**src/rtl/pixel_stream_pkg.sv**
```systemverilog
// pixel_stream_pkg: shared types for the raster pixel streamer and its skid FIFO.
package pixel_stream_pkg;
    localparam int PIX_W = 8;
    typedef enum logic [1:0] {IDLE, RUN, DRAIN, DONE} state_t;
    typedef struct packed {
        logic [PIX_W-1:0] data;
        logic             sof;
        logic             eol;
        logic             eof;
    } beat_t;
endpackage

```
**src/rtl/pixel_frame_streamer_if.sv**
```systemverilog
// pixel_frame_streamer_if: pixel stream with ready/valid handshake and frame/line markers.
interface pixel_frame_streamer_if #(parameter int DATA_W = pixel_stream_pkg::PIX_W) ();
    logic [DATA_W-1:0] o_data;
    logic              o_wren;
    logic              i_ready;
    logic              o_sof;
    logic              o_eol;
    logic              o_eof;
    modport master (output o_data, o_wren, o_sof, o_eol, o_eof, input i_ready);
    modport slave (input o_data, o_wren, o_sof, o_eol, o_eof, output i_ready);
endinterface

```
**src/rtl/pixel_skid_fifo.sv**
```systemverilog
// pixel_skid_fifo: 2-entry FIFO of pixel beats with a registered head.
module pixel_skid_fifo
    import pixel_stream_pkg::*;
(
    input  logic       i_clk,
    input  logic       i_rst,
    input  logic       push,
    input  logic       pop,
    input  beat_t      din,
    output beat_t      head,
    output logic       valid,
    output logic [1:0] occ
);
    beat_t tail;
    assign valid = occ != 2'd0;
    // head is cleared when the FIFO drains so markers never linger on an idle bus
    always_ff @(posedge i_clk) begin
        if (i_rst) begin
            head <= '0;
            tail <= '0;
            occ  <= '0;
        end else begin
            occ <= occ + {1'b0, push} - {1'b0, pop};
            if (pop) head <= (occ == 2'd2) ? tail : (push ? din : '0);
            else if (push && occ == 2'd0) head <= din;
            if (push && (occ == 2'd2 || (occ == 2'd1 && !pop))) tail <= din;
        end
    end
endmodule

```
**src/rtl/pixel_frame_streamer.sv**
```systemverilog
// pixel_frame_streamer: raster-scan reader of a frame RAM feeding a ready/valid pixel stream.
module pixel_frame_streamer
    import pixel_stream_pkg::*;
#(
    parameter int IMG_W  = 64,
    parameter int IMG_H  = 64,
    parameter int DATA_W = PIX_W,
    parameter int ADDR_W = (IMG_W * IMG_H > 1) ? $clog2(IMG_W * IMG_H) : 1
) (
    input  logic                  i_clk,
    input  logic                  i_rst,
    input  logic                  i_start,
    output logic                  o_busy,
    output logic                  o_done,
    output logic                  o_mem_rden,
    output logic [ADDR_W-1:0]     o_mem_addr,
    input  logic [DATA_W-1:0]     i_mem_data,
    pixel_frame_streamer_if.master px
);
    localparam int XW = (IMG_W > 1) ? $clog2(IMG_W) : 1;
    localparam int YW = (IMG_H > 1) ? $clog2(IMG_H) : 1;
    localparam logic [ADDR_W-1:0] LAST   = ADDR_W'(IMG_W * IMG_H - 1);
    localparam logic [XW-1:0]     X_LAST = XW'(IMG_W - 1);
    localparam logic [YW-1:0]     Y_LAST = YW'(IMG_H - 1);

    state_t        state;
    logic [XW-1:0] x;
    logic [YW-1:0] y;
    logic          inflight, pend_sof, pend_eol, pend_eof;
    logic          wren, pop;
    logic [1:0]    occ;
    beat_t         beat_in, head;

    assign pop        = wren & px.i_ready;
    // occupancy after this edge must leave room for the read about to be issued
    assign o_mem_rden = (state == RUN) && (({1'b0, occ} + {2'b0, inflight} - {2'b0, pop}) < 3'd2);
    assign o_busy     = (state == RUN) || (state == DRAIN);
    assign o_done     = state == DONE;
    assign beat_in    = '{data: PIX_W'(i_mem_data), sof: pend_sof, eol: pend_eol, eof: pend_eof};
    assign px.o_data  = DATA_W'(head.data);
    assign px.o_wren  = wren;
    assign px.o_sof   = head.sof;
    assign px.o_eol   = head.eol;
    assign px.o_eof   = head.eof;

    always_ff @(posedge i_clk) begin
        if (i_rst) begin
            state      <= IDLE;
            o_mem_addr <= '0;
            x          <= '0;
            y          <= '0;
            inflight   <= 1'b0;
            pend_sof   <= 1'b0;
            pend_eol   <= 1'b0;
            pend_eof   <= 1'b0;
        end else begin
            inflight <= o_mem_rden;
            if (o_mem_rden) begin
                pend_sof <= (x == '0) && (y == '0);
                pend_eol <= x == X_LAST;
                pend_eof <= (x == X_LAST) && (y == Y_LAST);
                if (o_mem_addr != LAST) begin
                    o_mem_addr <= o_mem_addr + ADDR_W'(1);
                    x          <= (x == X_LAST) ? '0 : x + XW'(1);
                    y          <= (x == X_LAST) ? y + YW'(1) : y;
                end
            end
            case (state)
                IDLE: if (i_start) begin
                    state      <= RUN;
                    o_mem_addr <= '0;
                    x          <= '0;
                    y          <= '0;
                end
                RUN:     if (o_mem_rden && o_mem_addr == LAST) state <= DRAIN;
                DRAIN:   if (pop && head.eof) state <= DONE;
                DONE:    state <= IDLE;
                default: state <= IDLE;
            endcase
        end
    end

    pixel_skid_fifo u_fifo (
        .i_clk(i_clk),
        .i_rst(i_rst),
        .push (inflight),
        .pop  (pop),
        .din  (beat_in),
        .head (head),
        .valid(wren),
        .occ  (occ)
    );
endmodule
```
**src/flat_wrapper.sv**
```systemverilog
// flat-port wrapper written by rule: the top's interface ports become plain ports
module pixel_frame_streamer_flat import pixel_stream_pkg::*;
#(
    parameter int IMG_W  = 64,
    parameter int IMG_H  = 64,
    parameter int DATA_W = PIX_W,
    parameter int ADDR_W = (IMG_W * IMG_H > 1) ? $clog2(IMG_W * IMG_H) : 1
)
  (i_clk, i_rst, i_start, o_busy, o_done, o_mem_rden, o_mem_addr, i_mem_data, px_o_data, px_o_wren, px_o_sof, px_o_eol, px_o_eof, px_i_ready);
  pixel_frame_streamer_if #(.DATA_W(DATA_W)) px_i ();
  input  logic i_clk;
  input  logic i_rst;
  input  logic i_start;
  output logic o_busy;
  output logic o_done;
  output logic o_mem_rden;
  output logic [ADDR_W-1:0] o_mem_addr;
  input  logic [DATA_W-1:0] i_mem_data;
  output wire logic [$bits(px_i.o_data)-1:0] px_o_data;
  output wire logic [$bits(px_i.o_wren)-1:0] px_o_wren;
  output wire logic [$bits(px_i.o_sof)-1:0] px_o_sof;
  output wire logic [$bits(px_i.o_eol)-1:0] px_o_eol;
  output wire logic [$bits(px_i.o_eof)-1:0] px_o_eof;
  input wire logic [$bits(px_i.i_ready)-1:0] px_i_ready;
  assign px_o_data = px_i.o_data;
  assign px_o_wren = px_i.o_wren;
  assign px_o_sof = px_i.o_sof;
  assign px_o_eol = px_i.o_eol;
  assign px_o_eof = px_i.o_eof;
  assign px_i.i_ready = px_i_ready;
  pixel_frame_streamer #(.IMG_W(IMG_W), .IMG_H(IMG_H), .DATA_W(DATA_W), .ADDR_W(ADDR_W)) u_core (.i_clk(i_clk), .i_rst(i_rst), .i_start(i_start), .o_busy(o_busy), .o_done(o_done), .o_mem_rden(o_mem_rden), .o_mem_addr(o_mem_addr), .i_mem_data(i_mem_data), .px(px_i));
endmodule
```
**config.mk**
```make
export PLATFORM = asap7
export DESIGN_NAME = pixel_frame_streamer_flat
export DESIGN_NICKNAME = d
export VERILOG_FILES = /design/src/rtl/pixel_stream_pkg.sv /design/src/rtl/pixel_frame_streamer_if.sv /design/src/rtl/pixel_skid_fifo.sv /design/src/rtl/pixel_frame_streamer.sv /design/src/flat_wrapper.sv
export SDC_FILE = /design/constraint.sdc
export NUM_CORES = 1
export LEC_CHECK = 0
export BUFFER_PORTS_ARGS = -buffer_cell BUFx3_ASAP7_75t_R
export CORE_MARGIN = 1.5
export CORE_UTILIZATION = 54
export CORNER = TC
export CTS_BUF_LIST = BUFx8_ASAP7_75t_R
export DETAILED_ROUTE_END_ITERATION = 7
export HOLD_SLACK_MARGIN = 3.0
export PLACE_DENSITY = 0.8
export SLEW_MARGIN = 10
export SYNTH_ARGS = -nofsm -noshare
export SYNTH_HDL_FRONTEND = slang
export SYNTH_SLANG_ARGS = --single-unit
```
**constraint.sdc**
```tcl
# times in ps, capacitances in fF
create_clock -name i_clk -period 320 [get_ports i_clk]
set_clock_uncertainty 20 [all_clocks]
set_input_delay 48 -clock i_clk [delete_from_list [all_inputs] [get_ports i_clk]]
set_output_delay 48 -clock i_clk [all_outputs]
set_load 0.5 [all_outputs]
```
After elaboration in Yosys (flattened, before gate mapping)
Index checks and enable logic that the tools add are counted.
{"block": "word_totals", "ff_bits": 54, "in_bits": 12, "output_inout_bits": 27, "word_cells": 78}
{"block": "classes", "addsub": 7, "n_lt_le_gt_ge": 1, "n_eq_ne": 12, "muxes": 22, "bitwise": 1, "reduce_logical": 18}
{"operator": "$mux W6", "n": 10}
{"operator": "$mux W12", "n": 4}
{"operator": "$mux W11", "n": 4}
{"operator": "$add A12 B1 Y12 const B", "n": 1}
{"operator": "$add A6 B1 Y6 const B", "n": 2}
{"operator": "$eq A12 B12 Y1 const B", "n": 1}
{"operator": "$eq A6 B6 Y1 const B", "n": 2}
{"operator": "$logic_not A6 Y1", "n": 2}
{"operator": "$ne A12 B12 Y1 const B", "n": 1}
{"operator": "$logic_and A1 B1 Y1", "n": 8}
{"operator": "$pmux W2 S4", "n": 1}
{"operator": "$eq A2 B2 Y1 const B", "n": 3}
{"operator": "$mux W2", "n": 3}
{"operator": "$ne A2 B2 Y1 const B", "n": 3}
{"operator": "$eq A2 B1 Y1 const B", "n": 2}
{"operator": "$logic_not A2 Y1", "n": 2}
{"operator": "$reduce_bool A2 Y1", "n": 2}
{"operator": "$add A2 B1 Y3", "n": 1}
{"operator": "$lt A3 B2 Y1 const B", "n": 1}
{"operator": "$reduce_and A3 Y1", "n": 1}
{"operator": "$sub A3 B1 Y3", "n": 1}
{"operator": "$add A2 B1 Y2", "n": 1}
{"operator": "$logic_or A1 B1 Y1", "n": 2}
{"operator": "$sub A2 B1 Y2", "n": 1}
{"operator": "2 further kinds", "n": 2}

Longest topological paths before layout
Gate-level depths: netlist (run 1).
{"block": "depth", "ltp_word": 8, "depth_mapped": 7}

Modules after synthesis
From an unflattened synthesis (run 1), not the netlist that was laid out.
{"block": "unflattened", "hier_cells": 347, "hier_area_um2": 44.629}
{"module": "pixel_frame_streamer", "instances": 1, "cells_per_inst": 181, "area_per_inst_um2": 23.153}
{"module": "pixel_skid_fifo", "instances": 1, "cells_per_inst": 166, "area_per_inst_um2": 21.476}

Worst setup path before layout (run 1)
OpenSTA, ideal clock, no wires.
{"block": "synth_path", "kind": "register -> register", "startpoint": "reg u_core.o_mem_addr[3]", "endpoint": "reg u_core.state[0]", "setup_ps": 6.8, "arrival_time_ps": 285.1, "required_time_ps": 293.2, "slack_ps": 8.1, "path_stages_with_launch": 7, "period_less_slack_ps": 311.9, "path_cell_list": "DFFHQNx1 -> OR5x1 -> BUFx3 -> OR4x1 -> OR5x1 -> AND2x2 -> OA211x2"}
{"block": "synth_via", "elab_chain_len": 4}
{"element": "start: declaration", "line_no": "pixel_frame_streamer.sv:16", "rtl": "output logic [ADDR_W-1:0] o_mem_addr,"}
{"element": "start signal: assignment", "line_no": "pixel_frame_streamer.sv:63", "rtl": "o_mem_addr <= o_mem_addr + ADDR_W'(1);"}
{"element": "$eq A12 B12 Y1", "line_no": "pixel_frame_streamer.sv:75", "rtl": "RUN: if (o_mem_rden && o_mem_addr == LAST) state <= DRAIN;"}
{"element": "$logic_and A1 B1 Y1", "line_no": "pixel_frame_streamer.sv:75"}
{"element": "$ne A2 B2 Y1 (no source line)"}
{"element": "$reduce_and A3 Y1 (no source line)"}
{"element": "end signal: assignment", "line_no": "pixel_frame_streamer.sv:75"}
{"element": "end signal: assignment", "line_no": "pixel_frame_streamer.sv:76", "rtl": "DRAIN: if (pop && head.eof) state <= DONE;"}
{"element": "end signal: assignment", "line_no": "pixel_frame_streamer.sv:77", "rtl": "DONE: state <= IDLE;"}
{"element": "end: declaration", "line_no": "pixel_frame_streamer.sv:26", "rtl": "state_t state;"}
Every way passes these cells.
A chain may end at the register's enable or synchronous reset.

Worst setup path after layout (run 1)
{"block": "layout_path", "startpoint": "reg u_core.inflight", "endpoint": "out o_mem_rden"}
{"block": "layout_via", "elab_chain_len": 4}
{"element": "start: declaration", "line_no": "pixel_frame_streamer.sv:29", "rtl": "logic inflight, pend_sof, pend_eol, pend_eof;"}
{"element": "start signal: assignment", "line_no": "pixel_frame_streamer.sv:57", "rtl": "inflight <= o_mem_rden;"}
{"element": "$add A2 B1 Y3", "line_no": "pixel_frame_streamer.sv:36", "rtl": "assign o_mem_rden = (state == RUN) && (({1'b0, occ} + {2'b0, inflight} - {2'b0, pop}) < 3'd2);"}
{"element": "$sub A3 B1 Y3", "line_no": "pixel_frame_streamer.sv:36"}
{"element": "$lt A3 B2 Y1", "line_no": "pixel_frame_streamer.sv:36"}
{"element": "$logic_and A1 B1 Y1", "line_no": "pixel_frame_streamer.sv:36"}
{"element": "end: declaration", "line_no": "flat_wrapper.sv:16", "rtl": "output logic o_mem_rden;"}
Every way passes these cells.

==> results of run 1 <==
==> sequential cells by signal, indices dropped and copies added (netlist names) <==
signal and flops:
u_core.pend_eof 1, u_core.inflight 1, u_core.pend_sof 1, u_core.pend_eol 1, u_core.u_fifo.tail 11, u_core.state 2
u_core.y 6, u_core.u_fifo.occ 2, u_core.o_mem_addr 12, u_core.x 6, u_core.u_fifo.head 11
==> area by class of cell <==
cell class                 count  area (µm²)  share of cell area [%]
multi-input combinational    180        19.1                    42.4
inverter                      36        1.59                    3.52
timing repair buffer          67        5.85                    13.0
sequential                    54        15.7                    34.9
tap                           60        1.75                    3.88
clock inverter                 3       0.204                   0.452
clock buffer                   5       0.875                    1.94
==> layout by cell type (no fill, tap or decap), drive strengths merged <==
cell     n
AO31     1
AND4     4
XNOR2    3
AO21    14
AND5     1
INV     39
OA21    23
AOI21    4
OAI22    8
BUF     72
AO221    3
DFFHQN  54
OAI21   11
OR3     13
NAND2   23
NOR3     1
OA211   18
XOR2     5
OA22     3
NOR2     4
AND2     9
OR5      8
OR4      9
OR2      3
AND3    12
==> worst max-delay path by stage <==
stage | startpoint | end | slack [ps]
6_report | u_core.inflight | o_mem_rden | 12
5_1_grt | u_core.inflight | o_mem_rden | 2
4_1_cts | u_core.inflight | o_mem_rden | 10
3_5_place_dp | u_core.x[4] | u_core.y[2] | 13
3_3_place_gp | u_core.x[4] | u_core.y[2] | 18
2_1_floorplan | u_core.o_mem_addr[3] | u_core.state[0] | 8
==> worst register-to-register path, stage delays in order (launching register included) <==
cell	delay, ps
DFFHQNx1	55
OR5x1	63
OR4x1	43
OR4x1	55
XOR2x2	42
AND2x2	19
==> per-stage QoR <==
step	total power, W	cells	utilization [%]
2_1_floorplan	0.000252	287	-
3_3_place_gp	0.000267	396	65.3
3_5_place_dp	0.000267	396	65.3
4_1_cts	0.000383	405	67.0
5_1_grt	0.000391	405	67.0
6_report	0.000382	405	67.0
==> where the power goes <==
group	switching [W]	total, W	internal [W]
registers	0.00000397	0.000211	0.000207
clock network	0.0000656	0.000123	0.0000570
logic	0.0000225	0.0000480	0.0000255
==> kinds of logic after synthesis <==
logic type	Yosys count
flops	54
simple gates	87
compound gates	85
xor+xnor	8
buf+inv	53
==> routing by layer <==
layer	global-route usage, %	vias up
M7	0	-
M6	0	0
M5	1.84	0
M4	2.67	23
M3	12.3	162
M2	16.8	1453
M1	-	1121
==> repair_timing <==
| action | in CTS | in global routing |
|---|---|---|
| hold buffers | 1 | 0 |
| setup endpoints to repair | 0 | 0 |
| hold endpoints to repair | 2 | 0 |
==> out/results.md, run 1 <==
| Item | Value | Unit |
|:---|:---|:---|
| Run status | complete, no violations | - |
| Post-detailed-route count of antenna-violating nets | 0 | - |
| Max Clock Freq | 3250 | MHz |
| Worst Hold Depth | 2 | - |
| Critical Path Stages | 5 | - |
| Most instantiated flip-flop cell in the synthesis netlist | DFFHQNx1 | - |
| Worst hold slack after final layout | 8.10 | ps |
| Leakage | 46.0 | nW |
| Proportion of synthesized chip area in sequential cells | 41.7 | % |
| Post-synthesis net count | 299 | - |
| Synth warnings | 1 | - |
| Global-route wire length before repair | 1.16 | mm |
| CTS Buf Count | 5 | - |
| Number of global-route vias before repair | 2552 | - |
| End of the worst register-to-register path | u_core.y[2] | - |
| Number of max-slew violations in the final report | 0 | - |
| Crit-path leading delay family | flip-flops | - |
| Clk Tree Root Cell | BUFx8 | - |
| Global routing usage summed across all routing layers | 6.86 | % |
| Post-detailed-route via-to-cell ratio | 6.81 | - |
| Number of ports placed on the die boundary | 39 | - |
| Worst-case register-to-register setup slack | 14 | ps |
| Crit path arrival time | 240 | ps |
| M2 wire length | 282 | µm |
| XOR/XNOR share of the synthesized area | 3.40 | % |
| Drt initial violations | 41 | - |
| Class of the most critical hold timing path | input port to flop | - |
| R2R cell count | 5 | - |
| Fraction of final layout cells sized beyond drive strength 1 | 40.9 | % |
| Setup WS post-layout | 11.9 | ps |
| Overflow after GRT | 0 | - |
| Dpl ws | 12.9 | ps |
| Post-synthesis share of cell area spent on and, or, nand and nor gates | 21.6 | % |
| Cell at the slowest stage of the critical path | DFFHQNx1 | - |
| Count of inserted antenna diode cells | 0 | - |
| Top cell type by total area after synthesis | DFFHQNx1 | - |
| Critical Setup Path Class | flop to output port | - |
| Area fraction of the dominant cell type after synthesis | 41.7 | % |
| Nature of the critical path endpoint | output port | - |
| Most frequent cell after synthesis | DFFHQNx1 | - |
| Critical path buffer and inverter count | 2 | - |
| Total length of routed M3 wires | 304 | µm |
| Cell-by-cell listing of the critical path | OA21x2 > AO21x1 > NAND2x1 > INVx2 > BUFx3 | - |
| Floorplan core area | 67.4 | µm² |
| CP startpoint kind | flop | - |
| Transition time at the pin with the least slew margin | 143 | ps |
| Number of unique standard cell types used by synthesis | 28 | - |
| M4 WL | 80 | µm |
| Cell types with the highest counts after synthesis | DFFHQNx1 (54), INVx1 (35), NAND2x1 (23), OA21x2 (23), OA211x2 (18) | - |
| Number of failing hold endpoints at the final stage | 0 | - |
| Crit path time final | 308 | ps |
| Count of max-cap constraint violations | 0 | - |
| Async set-reset flop share out of synthesis | 0 | % |
| Leading post-synthesis cells by cell area | DFFHQNx1 (42%), OA21x2 (6.2%), OA211x2 (5.6%) | - |
| Unrepaired setup endpoints after global routing | false | - |
| Source-to-sink clock delay at the later pin of the worst-skew pair | 50 | ps |
| Pin count of the biggest net entering global routing | 26 | - |
| Total Wirelength | 689 | µm |
| Resize count post-CTS | 0 | - |
| Placed cell areas | 44.0 | µm² |
| Post-synthesis adder-cell area fraction | 0 | % |
| Complex-gate fraction of the synthesized area | 25.7 | % |
| Combinational family with the most area after synthesis | compound AO/OA/AOI/OAI gates | - |
| Clock tree from TritonCTS | built | - |
| Origin of the critical flop-to-flop path | u_core.x[4] | - |
| Average wire per standard cell | 1.70 | µm |
| Clock sink count | 54 | - |
| Max Root-Sink Buffers | 2 | - |
| Area growth from synthesis to layout | 19.6 | % |
| Filler Cells Inserted | 360 | - |
| Worst hold path startpoint | i_mem_data[2] | - |
| Total number of placement rows | 30 | - |
| Post-CTS setup buffer count | 0 | - |
| Drc violations | 0 | - |
| Required time worst endpoint | 252 | ps |
| Post-layout instance area | 45.1 | µm² |
| Cell area after technology mapping | 37.7 | µm² |
| Via total after detailed routing | 2759 | - |
| Total Negative Setup Slacks | 0 | ps |
| Top routing layer in use | M5 | - |
| Layout Nets | 356 | - |
| Power density over the cells | 8460 | nW/µm² |
| Die ar. | 129 | µm² |
| H-Tree Depth | 2 | - |
| Vertical die dimension | 11.4 | µm |
| Port Buf Inserts | 38 | - |
| Post-synthesis sequential element count | 54 | - |
| Worst min-delay path endpoint | u_core.u_fifo.tail[5] | - |
| Die X | 11.4 | µm |
| Routability-driven placement congestion ratio | 0.539 | - |
| Max FO, Critical Path | 8 | - |
| Relative slew slack | 55.2 | % |
| Mean Syn Cell Area | 0.131 | µm² |
| Hpwl dp | 533 | µm |
| Router iterations before antenna repair | 3 | - |
| Cells after Synth | 287 | - |
| Starting Density | 56.0 | % |
| Part of the cycle the worst path needs | 96.3 | % |
| Clock slew at reported path FFs | 19 | ps |
| VDD IR max | 2.52 | mV |
| CP max stage delay | 63 | ps |
| Final number of setup-violating endpoints | 0 | - |
(Power assumes the default switching activity.)
==> run 2, diff against run 1 <==
--- a/config.mk
+++ b/config.mk
@@ -7,12 +7,13 @@
 export LEC_CHECK = 0
 export BUFFER_PORTS_ARGS = -buffer_cell BUFx3_ASAP7_75t_R
 export CORE_MARGIN = 1.5
-export CORE_UTILIZATION = 54
+export CORE_UTILIZATION = 40
 export CORNER = TC
 export CTS_BUF_LIST = BUFx8_ASAP7_75t_R
 export DETAILED_ROUTE_END_ITERATION = 7
+export GPL_TIMING_DRIVEN = 1
 export HOLD_SLACK_MARGIN = 3.0
-export PLACE_DENSITY = 0.8
+export PLACE_DENSITY = 0.63
 export SLEW_MARGIN = 10
 export SYNTH_ARGS = -nofsm -noshare
 export SYNTH_HDL_FRONTEND = slang
==> run 2 against run 1 <==
Against the previous run: clock power up 9.8%; maximum frequency down 0.48%; global-route usage down 1.5 points; hold slack worse by 1.1 ps; combinational power up 3%; critical path depth unchanged; sequential power about the same; die area up 25%; core utilization down 17 points; critical path type is now flop to flop.
==> out/results.md, run 2 (same netlist as run 1, synthesis figures left out) <==
| Item | Value | Unit | vs previous |
|:---|:---|:---|:---|
| Final number of setup-violating endpoints | 0 | - | unchanged |
| Relative slew slack | 52.9 | % | -2.2 points |
| VDD IR max | 2.74 | mV | +8.6% |
| Count of max-cap constraint violations | 0 | - | unchanged |
| Number of max-slew violations in the final report | 0 | - | unchanged |
| Overflow after GRT | 0 | - | unchanged |
| Hpwl dp | 540 | µm | +1.3% |
| H-Tree Depth | 2 | - | unchanged |
| Crit path arrival time | 329 | ps | +88 ps |
| Router iterations before antenna repair | 3 | - | unchanged |
| Layout Nets | 358 | - | +0.56% |
| Run status | complete, no violations | - |  |
| Transition time at the pin with the least slew margin | 151 | ps | +7.20 ps |
| Global-route wire length before repair | 1.17 | mm | +0.26% |
| Via total after detailed routing | 2718 | - | -1.5% |
| Most common library cell in the layout ignoring fill and taps | BUFx3 | - |  |
| Clock slew at reported path FFs | 21 | ps | about the same |
| Required time worst endpoint | 339 | ps | +87 ps |
| Die ar. | 162 | µm² | +25% |
| Crit path time final | 310 | ps | +1.48 ps |
| Clock sink count | 54 | - | unchanged |
| Power density over the cells | 8610 | nW/µm² | +1.8% |
| Count of inserted antenna diode cells | 0 | - | unchanged |
| Clk Tree Root Cell | BUFx8 | - |  |
| Average wire per standard cell | 1.70 | µm | about the same |
| Area growth from synthesis to layout | 21.4 | % |  |
| Die X | 12.7 | µm | +12% |
| Number of flip-flops in the largest register | 12 | - | unchanged |
| Critical Setup Path Class | flop to flop | - |  |
| Nature of the critical path endpoint | flop | - |  |
| Most flop-heavy register | u_core.o_mem_addr | - |  |
| Max Clock Freq | 3230 | MHz | -0.48% |
| CP startpoint kind | flop | - |  |
| Number of ports placed on the die boundary | 39 | - | unchanged |
| Unrepaired setup endpoints after global routing | false | - |  |
| Total Wirelength | 710 | µm | +3.0% |
| Class of the most critical hold timing path | input port to flop | - |  |
| R2R cell count | 5 | - | unchanged |
| Leakage | 46.8 | nW | +1.7% |
| Drc violations | 0 | - | unchanged |
| Filler Cells Inserted | 493 | - | +37% |
| Starting Density | 41.3 | % | -15 points |
| CTS Buf Count | 5 | - | unchanged |
| Drt initial violations | 88 | - | +110% |
| Post-detailed-route via-to-cell ratio | 6.52 | - | -4.3% |
| Post-detailed-route count of antenna-violating nets | 0 | - | unchanged |
| Area used by multi-input combinational logic | 19.1 | µm² | unchanged |
| Global routing usage summed across all routing layers | 5.37 | % | -1.5 points |
| Clock tree from TritonCTS | built | - |  |
| Start point of the critical path | u_core.x[4] | - |  |
| Max FO, Critical Path | 5 | - | -3 |
| Max Root-Sink Buffers | 2 | - | unchanged |
| Source-to-sink clock delay at the later pin of the worst-skew pair | 51 | ps | about the same |
| Commonest cells after routing, fill and taps aside | BUFx3 (67), DFFHQNx1 (54), INVx1 (35) | - |  |
| Total number of placement rows | 35 | - | +17% |
| Number of global-route vias before repair | 2552 | - | unchanged |
| Resize count post-CTS | 0 | - | unchanged |
| Part of the cycle the worst path needs | 96.7 | % | +0.46 points |
| Port Buf Inserts | 38 | - | unchanged |
| Sequential cell area | 15.7 | µm² | unchanged |
| Power Total | 0.000394 | W | +3.3% |
| Fraction of final layout cells sized beyond drive strength 1 | 41.5 | % | +0.63 points |
| Vertical die dimension | 12.7 | µm | +12% |
| Registers with the highest flip-flop counts | u_core.o_mem_addr: 12 flops, u_core.u_fifo.head: 11 flops, u_core.u_fifo.tail: 11 flops | - |  |
| Routability-driven placement congestion ratio | 0.517 | - | -4.2% |
| Floorplan core area | 91.3 | µm² | +36% |
| Worst Hold Depth | 2 | - | unchanged |
| Total Negative Setup Slacks | 0 | ps | unchanged |
| Worst hold path startpoint | i_mem_data[1] | - |  |
| Worst-case register-to-register setup slack | 10 | ps | -3 ps |
| Origin of the critical flop-to-flop path | u_core.x[4] | - |  |
| Pin count of the biggest net entering global routing | 26 | - | unchanged |
| Number of failing hold endpoints at the final stage | 0 | - | unchanged |
[run 2: final cells by class]
cell class              count  share of cell area (%)
multi-input cells         180                    41.8
flip-flops and latches     54                    34.4
repair buffers             69                    13.3
well taps                  70                    4.46
inverters                  36                    3.47
clock buffers               5                    1.91
clock inverters             3                   0.764
[run 2: path summary, 6_finish.rpt]
path	to
hold reg to reg	u_core.u_fifo.head[1]
setup reg to reg	u_core.y[2]
setup / recovery	u_core.y[2]
hold / removal	u_core.u_fifo.tail[4]
[run 2: worst max-delay path: stages (launching register included)]
cell      delay, ps
DFFHQNx1         54
OR5x1            62
OR4x1            43
OR4x1            56
XOR2x2           42
AND2x2           19
[run 2: through the flow]
step                worst slack, ps  std cells  cell area, µm²  hold WS (ps)  util [%]
finish                         10.4        417            45.8          7.02      50.2
CTS                            12.4        417            45.8          6.63      50.2
global placement               18.4        407            44.4          49.4      48.6
floorplan                      8.10        287            37.7          46.1         -
global route                   4.44        417            45.8          5.50      50.2
detailed placement             13.3        407            44.4          49.4      48.6
[run 2: per-layer routing]
| metal | routed length, µm | GRT usage (%) | up-vias |
|---|---|---|---|
| M1 | - | - | 1125 |
| M2 | 316 | 12.9 | 1449 |
| M3 | 315 | 9.88 | 118 |
| M4 | 56 | 1.85 | 26 |
| M5 | 22 | 1.72 | 0 |
| M6 | 0 | 0 | 0 |
| M7 | 0 | 0 | - |
[run 2: power by group]
part	switching [W]	internal (W)	leakage (nW)
clock	0.0000743	0.0000606	1.65
sequential	0.00000340	0.000207	11.9
combinational	0.0000233	0.0000261	33.2
[run 2: what timing repair did]
action                                 4_1_cts  5_1_grt
hold buffers                                 1        0
setup buffers                                1        0
endpoints found under the hold margin        2        0
setup endpoints to repair                    1        0
==> run 3, diff against run 2 <==
--- a/config.mk
+++ b/config.mk
@@ -5,15 +5,16 @@
 export SDC_FILE = /design/constraint.sdc
 export NUM_CORES = 1
 export LEC_CHECK = 0
+export ABC_AREA = 1
 export BUFFER_PORTS_ARGS = -buffer_cell BUFx3_ASAP7_75t_R
-export CORE_MARGIN = 1.5
+export CORE_MARGIN = 2
 export CORE_UTILIZATION = 40
 export CORNER = TC
 export CTS_BUF_LIST = BUFx8_ASAP7_75t_R
 export DETAILED_ROUTE_END_ITERATION = 7
 export GPL_TIMING_DRIVEN = 1
 export HOLD_SLACK_MARGIN = 3.0
-export PLACE_DENSITY = 0.63
+export PLACE_DENSITY = 0.62
 export SLEW_MARGIN = 10
 export SYNTH_ARGS = -nofsm -noshare
 export SYNTH_HDL_FRONTEND = slang
==> run 3 against run 2 <==
Against the previous run: synthesized cell count is 20% higher; die area up 26%; via count is 4.3% higher; sequential power increased by 6%; critical endpoint is now o_mem_rden; core utilization fell by 1.5 points; maximum frequency is 5.9% higher; wire length is 8.3% higher; sequential share of layout area decreased by 2.6 points.
==> out/results.md, run 3 <==
| Item | Value | Unit | vs previous |
|:---|:---|:---|:---|
| Portion of total power attributed to combinational logic | 20.4 | % | +7.9 points |
| Clock slew at reported path FFs | 18 | ps | -3 ps |
| Start point of the critical path | u_core.u_fifo.occ[0] | - |  |
| Cell area after technology mapping | 42.3 | µm² | +12% |
| Number of max-slew violations in the final report | 0 | - | unchanged |
| Most prevalent standard cell on the critical path | BUFx3 | - |  |
| Number of global-route vias before repair | 2712 | - | +6.3% |
| Sequential cell area | 15.7 | µm² | unchanged |
| Power spent charging and discharging nets | 0.000111 | W | +10% |
| Most common library cell in the layout ignoring fill and taps | DFFHQNx1 | - |  |
| Transition time at the pin with the least slew margin | 85.9 | ps | -64.7 ps |
| CP max stage delay | 65 | ps | +3 ps |
| Required time worst endpoint | 252 | ps | -87 ps |
| Cells after Synth | 344 | - | +20% |
| R2R cell count | 8 | - | +3 |
| CP startpoint kind | flop | - |  |
| Post-route non-filler standard cell count | 470 | - | +13% |
| Clk Tree Root Cell | BUFx8 | - |  |
| Mean Syn Cell Area | 0.123 | µm² | -6.4% |
| Post-detailed-route count of antenna-violating nets | 0 | - | unchanged |
| Die ar. | 204 | µm² | +26% |
| Most instantiated flip-flop cell in the synthesis netlist | DFFHQNx1 | - |  |
| Relative slew slack | 73.1 | % | +20 points |
| Overflow after GRT | 0 | - | unchanged |
| Crit path time final | 292 | ps | -17.2 ps |
| Number of unique standard cell types used by synthesis | 23 | - | -18% |
| Floorplan core area | 102 | µm² | +12% |
| Fraction of final layout cells sized beyond drive strength 1 | 33.8 | % | -7.7 points |
| Power density over the cells | 8580 | nW/µm² | -0.35% |
| Count of inserted antenna diode cells | 0 | - | unchanged |
| Global routing usage summed across all routing layers | 4.75 | % | -0.62 points |
| VDD IR max | 3.50 | mV | +28% |
| Final number of setup-violating endpoints | 0 | - | unchanged |
| Number of ports placed on the die boundary | 39 | - | unchanged |
| Drc violations | 0 | - | unchanged |
| Port Buf Inserts | 38 | - | unchanged |
| Run status | complete, no violations | - |  |
| Share of power burned in the clock network | 27.5 | % | -6.7 points |
| Post-detailed-route via-to-cell ratio | 6.03 | - | -7.5% |
| Cell types with the highest counts after synthesis | DFFHQNx1 (54), INVx1 (53), NAND2x1 (39) | - |  |
| Area fraction of the dominant cell type after synthesis | 37.2 | % | -4.5 points |
| Area used by multi-input combinational logic | 22.9 | µm² | +20% |
| Hpwl dp | 590 | µm | +9.3% |
| Layout Nets | 408 | - | +14% |
| Worst-case register-to-register setup slack | 36 | ps | +26 ps |
| Critical Setup Path Class | flop to output port | - |  |
| H-Tree Depth | 2 | - | unchanged |
| Worst hold slack after final layout | 18.1 | ps | +11.1 ps |
| Internal Dissipation | 0.000314 | W | +7.2% |
| Most flop-heavy register | u_core.o_mem_addr | - |  |
| Total Wirelength | 769 | µm | +8.3% |
| Class of the most critical hold timing path | input port to flop | - |  |
| Average wire per standard cell | 1.64 | µm | -3.9% |
| Leakage | 45.1 | nW | -3.6% |
| Proportion of synthesized chip area in sequential cells | 37.2 | % | -4.5 points |
| Drt initial violations | 31 | - | -65% |
| Part of the cycle the worst path needs | 91.4 | % | -5.4 points |
| Registers with the highest flip-flop counts | u_core.o_mem_addr: 12 flops, u_core.u_fifo.head: 11 flops, u_core.u_fifo.tail: 11 flops | - |  |
| Cell Count Post-Placement | 454 | - | +12% |
| Cell at the slowest stage of the critical path | DFFHQNx1 | - |  |
| Number of failing hold endpoints at the final stage | 0 | - | unchanged |
| Nature of the critical path endpoint | output port | - |  |
| Router iterations before antenna repair | 2 | - | -1 |
| Origin of the critical flop-to-flop path | u_core.o_mem_addr[0] | - |  |
| Most frequent cell after synthesis | DFFHQNx1 | - |  |
| Unrepaired setup endpoints after global routing | false | - |  |
| Top cell type by total area after synthesis | DFFHQNx1 | - |  |
| Post-synthesis sequential element count | 54 | - | unchanged |
| Crit path arrival time | 224 | ps | -104 ps |
| Via total after detailed routing | 2835 | - | +4.3% |
| Pin count of the biggest net entering global routing | 19 | - | -27% |
| Total Negative Setup Slacks | 0 | ps | unchanged |
| Area growth from synthesis to layout | 17.1 | % |  |
| Resize count post-CTS | 0 | - | unchanged |
| Async set-reset flop share out of synthesis | 0 | % | unchanged |
| Proportion of power drawn by flip-flops and latches | 52.1 | % | -1.2 points |
| CTS Buf Count | 5 | - | unchanged |
| Routability-driven placement congestion ratio | 0.544 | - | +5.4% |
| Source-to-sink clock delay at the later pin of the worst-skew pair | 50 | ps | about the same |
| Clock sink count | 54 | - | unchanged |
| Max Clock Freq | 3420 | MHz | +5.9% |
| Critical Path End | o_mem_rden | - |  |
| Starting Density | 41.5 | % | +0.22 points |
| Max Root-Sink Buffers | 2 | - | unchanged |
| Filler Cells Inserted | 540 | - | +9.5% |
| Max FO, Critical Path | 6 | - | +1 |
| Synth warnings | 1 | - | unchanged |
| Total number of placement rows | 37 | - | +5.7% |
| Leading post-synthesis cells by cell area | DFFHQNx1 (37%), AOI21x1 (8.3%), NAND2x1 (8.1%) | - |  |
| Commonest cells after routing, fill and taps aside | DFFHQNx1 (54), INVx1 (53), BUFx3 (51) | - |  |
| Switch share | 26.1 | % | +0.50 points |
| Die X | 14.3 | µm | +12% |
| Post-synthesis net count | 356 | - | +19% |
| Global-route wire length before repair | 1.30 | mm | +11% |
| Number of flip-flops in the largest register | 12 | - | unchanged |
| Vertical die dimension | 14.3 | µm | +12% |
| Cell-by-cell listing of the critical path | NAND3x1 > AOI211x1 > BUFx3 > BUFx3 | - |  |
| Clock tree from TritonCTS | built | - |  |
| Count of max-cap constraint violations | 0 | - | unchanged |
| Power Total | 0.000426 | W | +7.9% |
| End of the worst register-to-register path | u_core.x[4] | - |  |
==> run 3: changes by cell type after synthesis, sizes merged, moves of 8 or more <==
cell,delta
AO21,+10
NOR2,+27
AOI21,+26
OA211,-9
OR5,-8
NAND2,+19
OAI22,-8
OA21,+9
INV,+17
OR4,-9
AND3,-11
OR3,-9
==> run 3: stage by stage <==
step	instance area (µm²)	util [%]	setup slack, ps
after floorplan	42.3	-	30.6
after global placement	47.9	47.0	30.7
after detailed placement	47.9	47.0	27.8
after CTS	49.6	48.6	23.8
after global routing	49.6	48.6	16.2
final	49.6	48.6	27.6
==> run 3: area by class of cell <==
type | count | share of cell area [%]
clock inverter | 2 | 0.235
tap | 74 | 4.35
sequential | 54 | 31.7
timing repair buffer | 62 | 11.1
multi-input combinational | 220 | 46.2
inverter | 53 | 4.67
clock buffer | 5 | 1.76
==> run 3: kinds of logic after synthesis <==
logic type / Yosys count / synth area share [%]
simple gates: 106 / 24.5
xor+xnor: 8 / 3.03
compound gates: 106 / 26.6
flops: 54 / 37.2
buf+inv: 70 / 8.71
==> run 3: worst min path at each step <==
stage,from,to,cells past startpoint
6_report,i_mem_data[4],u_core.u_fifo.head[7],4
5_1_grt,i_mem_data[4],u_core.u_fifo.head[7],4
4_1_cts,i_mem_data[6],u_core.u_fifo.head[9],4
3_5_place_dp,u_core.pend_sof,u_core.u_fifo.tail[2],1
3_3_place_gp,u_core.pend_sof,u_core.u_fifo.tail[2],1
2_1_floorplan,u_core.pend_eof,u_core.u_fifo.tail[0],1
==> run 3: power by group through the flow <==
| stage | clock network (W) | logic [W] | registers (W) |
|---|---|---|---|
| floorplan | 0 | 0.0000648 | 0.000227 |
| global placement | 0 | 0.0000854 | 0.000229 |
| detailed placement | 0 | 0.0000857 | 0.000229 |
| CTS | 0.000120 | 0.0000883 | 0.000222 |
| global route | 0.000127 | 0.0000923 | 0.000222 |
| finish | 0.000117 | 0.0000867 | 0.000222 |
==> run 3: per-layer routing <==
metal / vias up / track usage [%] / routed length (µm)
M1: 1203 / - / -
M2: 1531 / 10.3 / 331
M3: 73 / 9.73 / 383
M4: 28 / 1.48 / 32
M5: 0 / 1.41 / 22
M6: 0 / 0 / 0
M7: - / 0 / 0
==> run 3: worst max-delay path: cells and delay by family, from the launching register on <==
| kind | cells | cell delay [ps] |
|---|---|---|
| flip-flops | 1 | 65 |
| AND/OR/NAND/NOR | 1 | 28 |
| buffers and inverters | 2 | 55 |
| AO/OA/AOI/OAI | 1 | 26 |
==> run 3: repair_timing <==
item                                    4_1_cts  5_1_grt
endpoints found under the setup margin        1        0
hold buffers                                  8        0
endpoints found under the hold margin         8        0
setup buffers                                 1        0
